$ cat src/rtl/ram_scan_display.sv
// ram_scan_display: scans a 4-nibble page of the 16x4 scratch RAM onto a
// 4-digit common-anode seven-segment display, digit 3 (leftmost) first.
// Each digit slot is REFRESH_DIV cycles long:
//   phase 0 blanks the anodes, phase 1 captures RAM data,
//   phase 2 drives the segments and lights one anode.
// Optional build macro: RAM_SCAN_LZB_EN enables leading-zero blanking.
module ram_scan_display #(
  parameter int REFRESH_DIV = 50000
) (
  input  logic       clk,
  input  logic       rst_n,
  input  logic [1:0] page,
  output logic [3:0] ab,
  input  logic [3:0] dbo,
  output logic [7:0] display,
  output logic [3:0] anodos
);

  localparam int CW = (REFRESH_DIV > 1) ? $clog2(REFRESH_DIV) : 1;

  logic [CW-1:0] div_cnt;
  logic [1:0]    dig;
  logic [1:0]    page_q;
  logic [3:0]    nib_q;

  logic slot_end;
  logic frame_end;
  logic ph0;
  logic ph1;
  logic ph2;

  assign slot_end  = (div_cnt == CW'(REFRESH_DIV - 1));
  assign frame_end = slot_end && (dig == 2'd0);
  assign ph0       = (div_cnt == CW'(0));
  assign ph1       = (div_cnt == CW'(1));
  assign ph2       = (div_cnt == CW'(2));

  // Read address comes only from registers, so it is stable for the whole slot.
  assign ab = {page_q, dig};

  // Hex to active-low {g,f,e,d,c,b,a}; lowercase b and d.
  function automatic logic [6:0] seg(input logic [3:0] n);
    logic [6:0] s;
    case (n)
      4'h0:    s = 7'h40;
      4'h1:    s = 7'h79;
      4'h2:    s = 7'h24;
      4'h3:    s = 7'h30;
      4'h4:    s = 7'h19;
      4'h5:    s = 7'h12;
      4'h6:    s = 7'h02;
      4'h7:    s = 7'h78;
      4'h8:    s = 7'h00;
      4'h9:    s = 7'h10;
      4'hA:    s = 7'h08;
      4'hB:    s = 7'h03;
      4'hC:    s = 7'h46;
      4'hD:    s = 7'h21;
      4'hE:    s = 7'h06;
      default: s = 7'h0E;
    endcase
    return s;
  endfunction

  // Slot divider: free-running 0..REFRESH_DIV-1.
  always_ff @(posedge clk) begin
    if (!rst_n) begin
      div_cnt <= '0;
    end else if (slot_end) begin
      div_cnt <= '0;
    end else begin
      div_cnt <= div_cnt + CW'(1);
    end
  end

  // Digit index steps 3,2,1,0; the page is only taken at the frame boundary.
  always_ff @(posedge clk) begin
    if (!rst_n) begin
      dig    <= 2'd3;
      page_q <= 2'd0;
    end else if (slot_end) begin
      dig <= dig - 2'd1;
      if (dig == 2'd0) begin
        page_q <= page;
      end
    end
  end

  // Capture RAM data once per slot, a full cycle after the address settled.
  always_ff @(posedge clk) begin
    if (!rst_n) begin
      nib_q <= 4'h0;
    end else if (ph1) begin
      nib_q <= dbo;
    end
  end

`ifdef RAM_SCAN_LZB_EN
  logic nz_seen;

  // Display drive with leading-zero blanking on digits 3..1.
  always_ff @(posedge clk) begin
    if (!rst_n) begin
      display <= 8'hFF;
      anodos  <= 4'hF;
      nz_seen <= 1'b0;
    end else begin
      if (frame_end) begin
        nz_seen <= 1'b0;
      end
      if (ph0) begin
        anodos <= 4'hF;
      end else if (ph2) begin
        if ((dig != 2'd0) && (nib_q == 4'h0) && !nz_seen) begin
          display <= 8'hFF;
          anodos  <= 4'hF;
        end else begin
          display <= {1'b1, seg(nib_q)};
          anodos  <= ~(4'b0001 << dig);
          nz_seen <= 1'b1;
        end
      end
    end
  end
`else
  // Display drive: dark in phase 0, lit from phase 2 to the next slot's phase 0.
  always_ff @(posedge clk) begin
    if (!rst_n) begin
      display <= 8'hFF;
      anodos  <= 4'hF;
    end else if (ph0) begin
      anodos <= 4'hF;
    end else if (ph2) begin
      display <= {1'b1, seg(nib_q)};
      anodos  <= ~(4'b0001 << dig);
    end
  end
`endif

endmodule

$ cat config.mk
export PLATFORM = ihp-sg13g2
export DESIGN_NAME = ram_scan_display
export DESIGN_NICKNAME = d
export VERILOG_FILES = /design/src/rtl/ram_scan_display.sv
export SDC_FILE = /design/constraint.sdc
export NUM_CORES = 1
export LEC_CHECK = 0
export ABC_AREA = 1
export BUFFER_PORTS_ARGS = -buffer_cell sg13g2_buf_2
export CORE_MARGIN = 22
export CORE_UTILIZATION = 57
export DETAILED_ROUTE_END_ITERATION = 16
export GPL_ROUTABILITY_DRIVEN = 1
export PLACE_DENSITY = 0.85
export RECOVER_POWER = 25
export SLEW_MARGIN = 20
export SYNTH_ARGS = -nofsm -noshare
export SYNTH_HDL_FRONTEND = slang
export SYNTH_SLANG_ARGS = --single-unit
$ cat constraint.sdc
create_clock -name clk -period 1.8 [get_ports clk]
set_input_delay 0.09 -clock clk [delete_from_list [all_inputs] [get_ports clk]]
set_output_delay 0.09 -clock clk [all_outputs]
set_load 0.01 [all_outputs]
==> flow_summary.toml <==
[cts]
cts_num_sinks = 35
cts.htree.levels = 3
cts_tree = "built"
clk_pin_slew_ps = 40
clk_path_buf_depth = 2
clockRootBuffer = "buf_4"
worstSkewPairLatency_ps = 220
cts_buffers = 9
ctsResizeCount = 0
cts_hold_buf = 0
postCtsSetupBuffers = 0

[route]
vias = 1486
wirelength_mm = 4.83
wl_per_cell_um = 16.8
drc = 0
first_iter_violations = 59
viasPerCell = 5.16
drt.antenna.violating_nets = 0
dr.pass1.iters = 4

[sta]
max-slew-margin-rel = 0.865
min_period_ps = 1550
timing.final.ws_setup_ps = 254
timing.fmax_mhz = 647
slew_viol_final = 0
setup_violations = 0
skew_ps = 3.83
period_share = 0.859
drv_fanout = 0
hold_violations = 0
rsz0062_at_grt = "false"
tightest_slew_ps = 338
tns_ps = 0

[synth]
ys_types = 22
netlist_instances = 217
netlist_top_cells_area = "dfrbpq_1 (54%), inv_1 (6.3%), o21ai_1 (6.0%)"
netlist_area_um2 = 3200
syn_area_per_cell_um2 = 14.7
ys_seq_area_frac = 0.536
ys_warn_count = 1
synth_area_leader_cell = "dfrbpq_1"
netlist.area_leader.share = 0.536
synth-seq-cells = 35

[global_route]
first_global_vias = 1492
overflow = 0
grt_start_max_net_pins = 9
grt_pass1_wl_mm = 8.04
track_usage = 0.0517
antenna_found_initial = 0

[critical_path]
cp.required_ps = 1900
critPathSlowestCell = "dfrbpq_1"
critical_path.most_common_cell = "nor3_2"
slowest_delay_ps = 240
crit_type = "register to register"
startpoint_type = "register"
critPathTopFamily = "simple AND/OR/NAND/NOR gates"
arrival_ps = 1650
path_cells = "nand2_2, nor3_2, nand3_1, nor3_2, nand3_1, nor3_2, nand2_2, nand2_1, nor2b_2"
crit_buf_inv = 0
cp_max_fo = 5
critPathCaptureType = "register"

[power_and_ir_drop]
ir_drop_v = 0.00551
p_per_area_nw_per_um2 = 406
p_sw_frac = 0.168
clkPwrFrac = 0.238
p_sw_mw = 0.258
finalPower_mw = 1.54
p_int_mw = 1.28
comb_power_share = 0.069
pwr-share-seq = 0.693
p_leak_nw = 113

[cells_and_area]
final_common_cell = "inv_1"
num_antenna_cells = 0
regArea_um2 = 1710
area_growth_syn_to_layout_pct = 18.4
drive_above_1_share = 0.0972
final_cell_mix = "inv_1 (42), tiehi (36), dfrbpq_1 (35), nand2_1 (24), nor2_1 (24)"
fill_cells = 268
fin_nets = 293
design_area_um2 = 3790
multi_input_area_um2 = 1210
fin_cells = 288

[worst_hold_path]
hold_class = "input pin to register"

[die]
ios = 24
taps = 0
num_rows = 19
die_w_um = 119
die_height_um = 119
dieArea_um2 = 14100
core-area_um2 = 5340
start_util = 0.599

[placement]
gp_congestion = 0.496
dp_slack_ps = 295
place_hpwl_mm = 3.91
port-buffer-count = 22
placed_cell_area_um2 = 3650
dp_cells = 274

[flow_run]
cap_violations = 0

[run_status]
status = "complete, no violations"
-- metrics by stage --
stage	utilization	hold slack, ps
4_1_cts	0.713	24.2
3_5_place_dp	0.684	260
6_report	0.709	31.7
3_3_place_gp	0.684	253
2_1_floorplan	-	189
5_1_grt	0.709	16.3
-- layout make-up --
type / instances / area share
Sequential cell: 35 / 0.453
Clock buffer: 9 / 0.0345
Tie cell: 36 / 0.0690
Timing Repair Buffer: 29 / 0.0603
Inverter: 38 / 0.0580
Multi-Input combinational cell: 136 / 0.318
Clock inverter: 5 / 0.00718
-- worst paths after layout --
path | start | slack (ps) | cells after the start | end
min reg2reg | display[0] | 300 | 2 | display[0]
min | dbo[1] | 30 | 3 | nib_q[1]
max reg2reg | div_cnt[0] | 250 | 9 | div_cnt[14]
max | div_cnt[0] | 250 | 9 | div_cnt[14]
-- power by group through the flow --
stage | logic [mW] | clock network (mW) | registers, mW
final | 0.106 | 0.365 | 1.07
after global routing | 0.121 | 0.401 | 1.07
after CTS | 0.109 | 0.375 | 1.07
after detailed placement | 0.108 | 0 | 1.08
after global placement | 0.107 | 0 | 1.08
after floorplan | 0.0741 | 0 | 1.08
-- routing by layer --
| metal | vias up | GRT usage | wire length (um) |
|---|---|---|---|
| Metal5 | - | 0 | 0 |
| Metal4 | 0 | 0 | 62 |
| Metal3 | 16 | 0.0904 | 2350 |
| Metal2 | 635 | 0.120 | 2420 |
| Metal1 | 835 | - | - |
-- cell usage after synthesis (all sizes together) --
cell / instances
nor3: 18
and3: 2
and2: 1
a21oi: 17
nor2b: 3
o21ai: 21
inv: 38
nand4: 1
nor2: 24
buf: 7
nor4: 4
nand2: 26
nand3: 17
nand3b: 1
tiehi: 1
or2: 1
dfrbpq: 35
-- worst reg2reg max path: stages (launching register included) --
cell and delay (ps):
dfrbpq_1 240, nand2_2 90, nor3_2 170, nand3_1 200, nor3_2 160, nand3_1 170
nor3_2 180, nand2_2 90, nand2_1 50, nor2b_2 90
-- registers in the layout, summed over array words and instances, names as in the netlist --
| name | cells |
|---|---|
| page_q | 2 |
| display | 7 |
| dig | 2 |
| nib_q | 4 |
| div_cnt | 16 |
| anodos | 4 |
-- cell families after synthesis --
group	after synthesis	share of synthesized area
flip-flops	35	0.536
buffers and inverters	45	0.0850
AO/OA/AOI/OAI	38	0.108
AND/OR/NAND/NOR	98	0.269
other	1	0.00227
(Power assumes the default switching activity.)
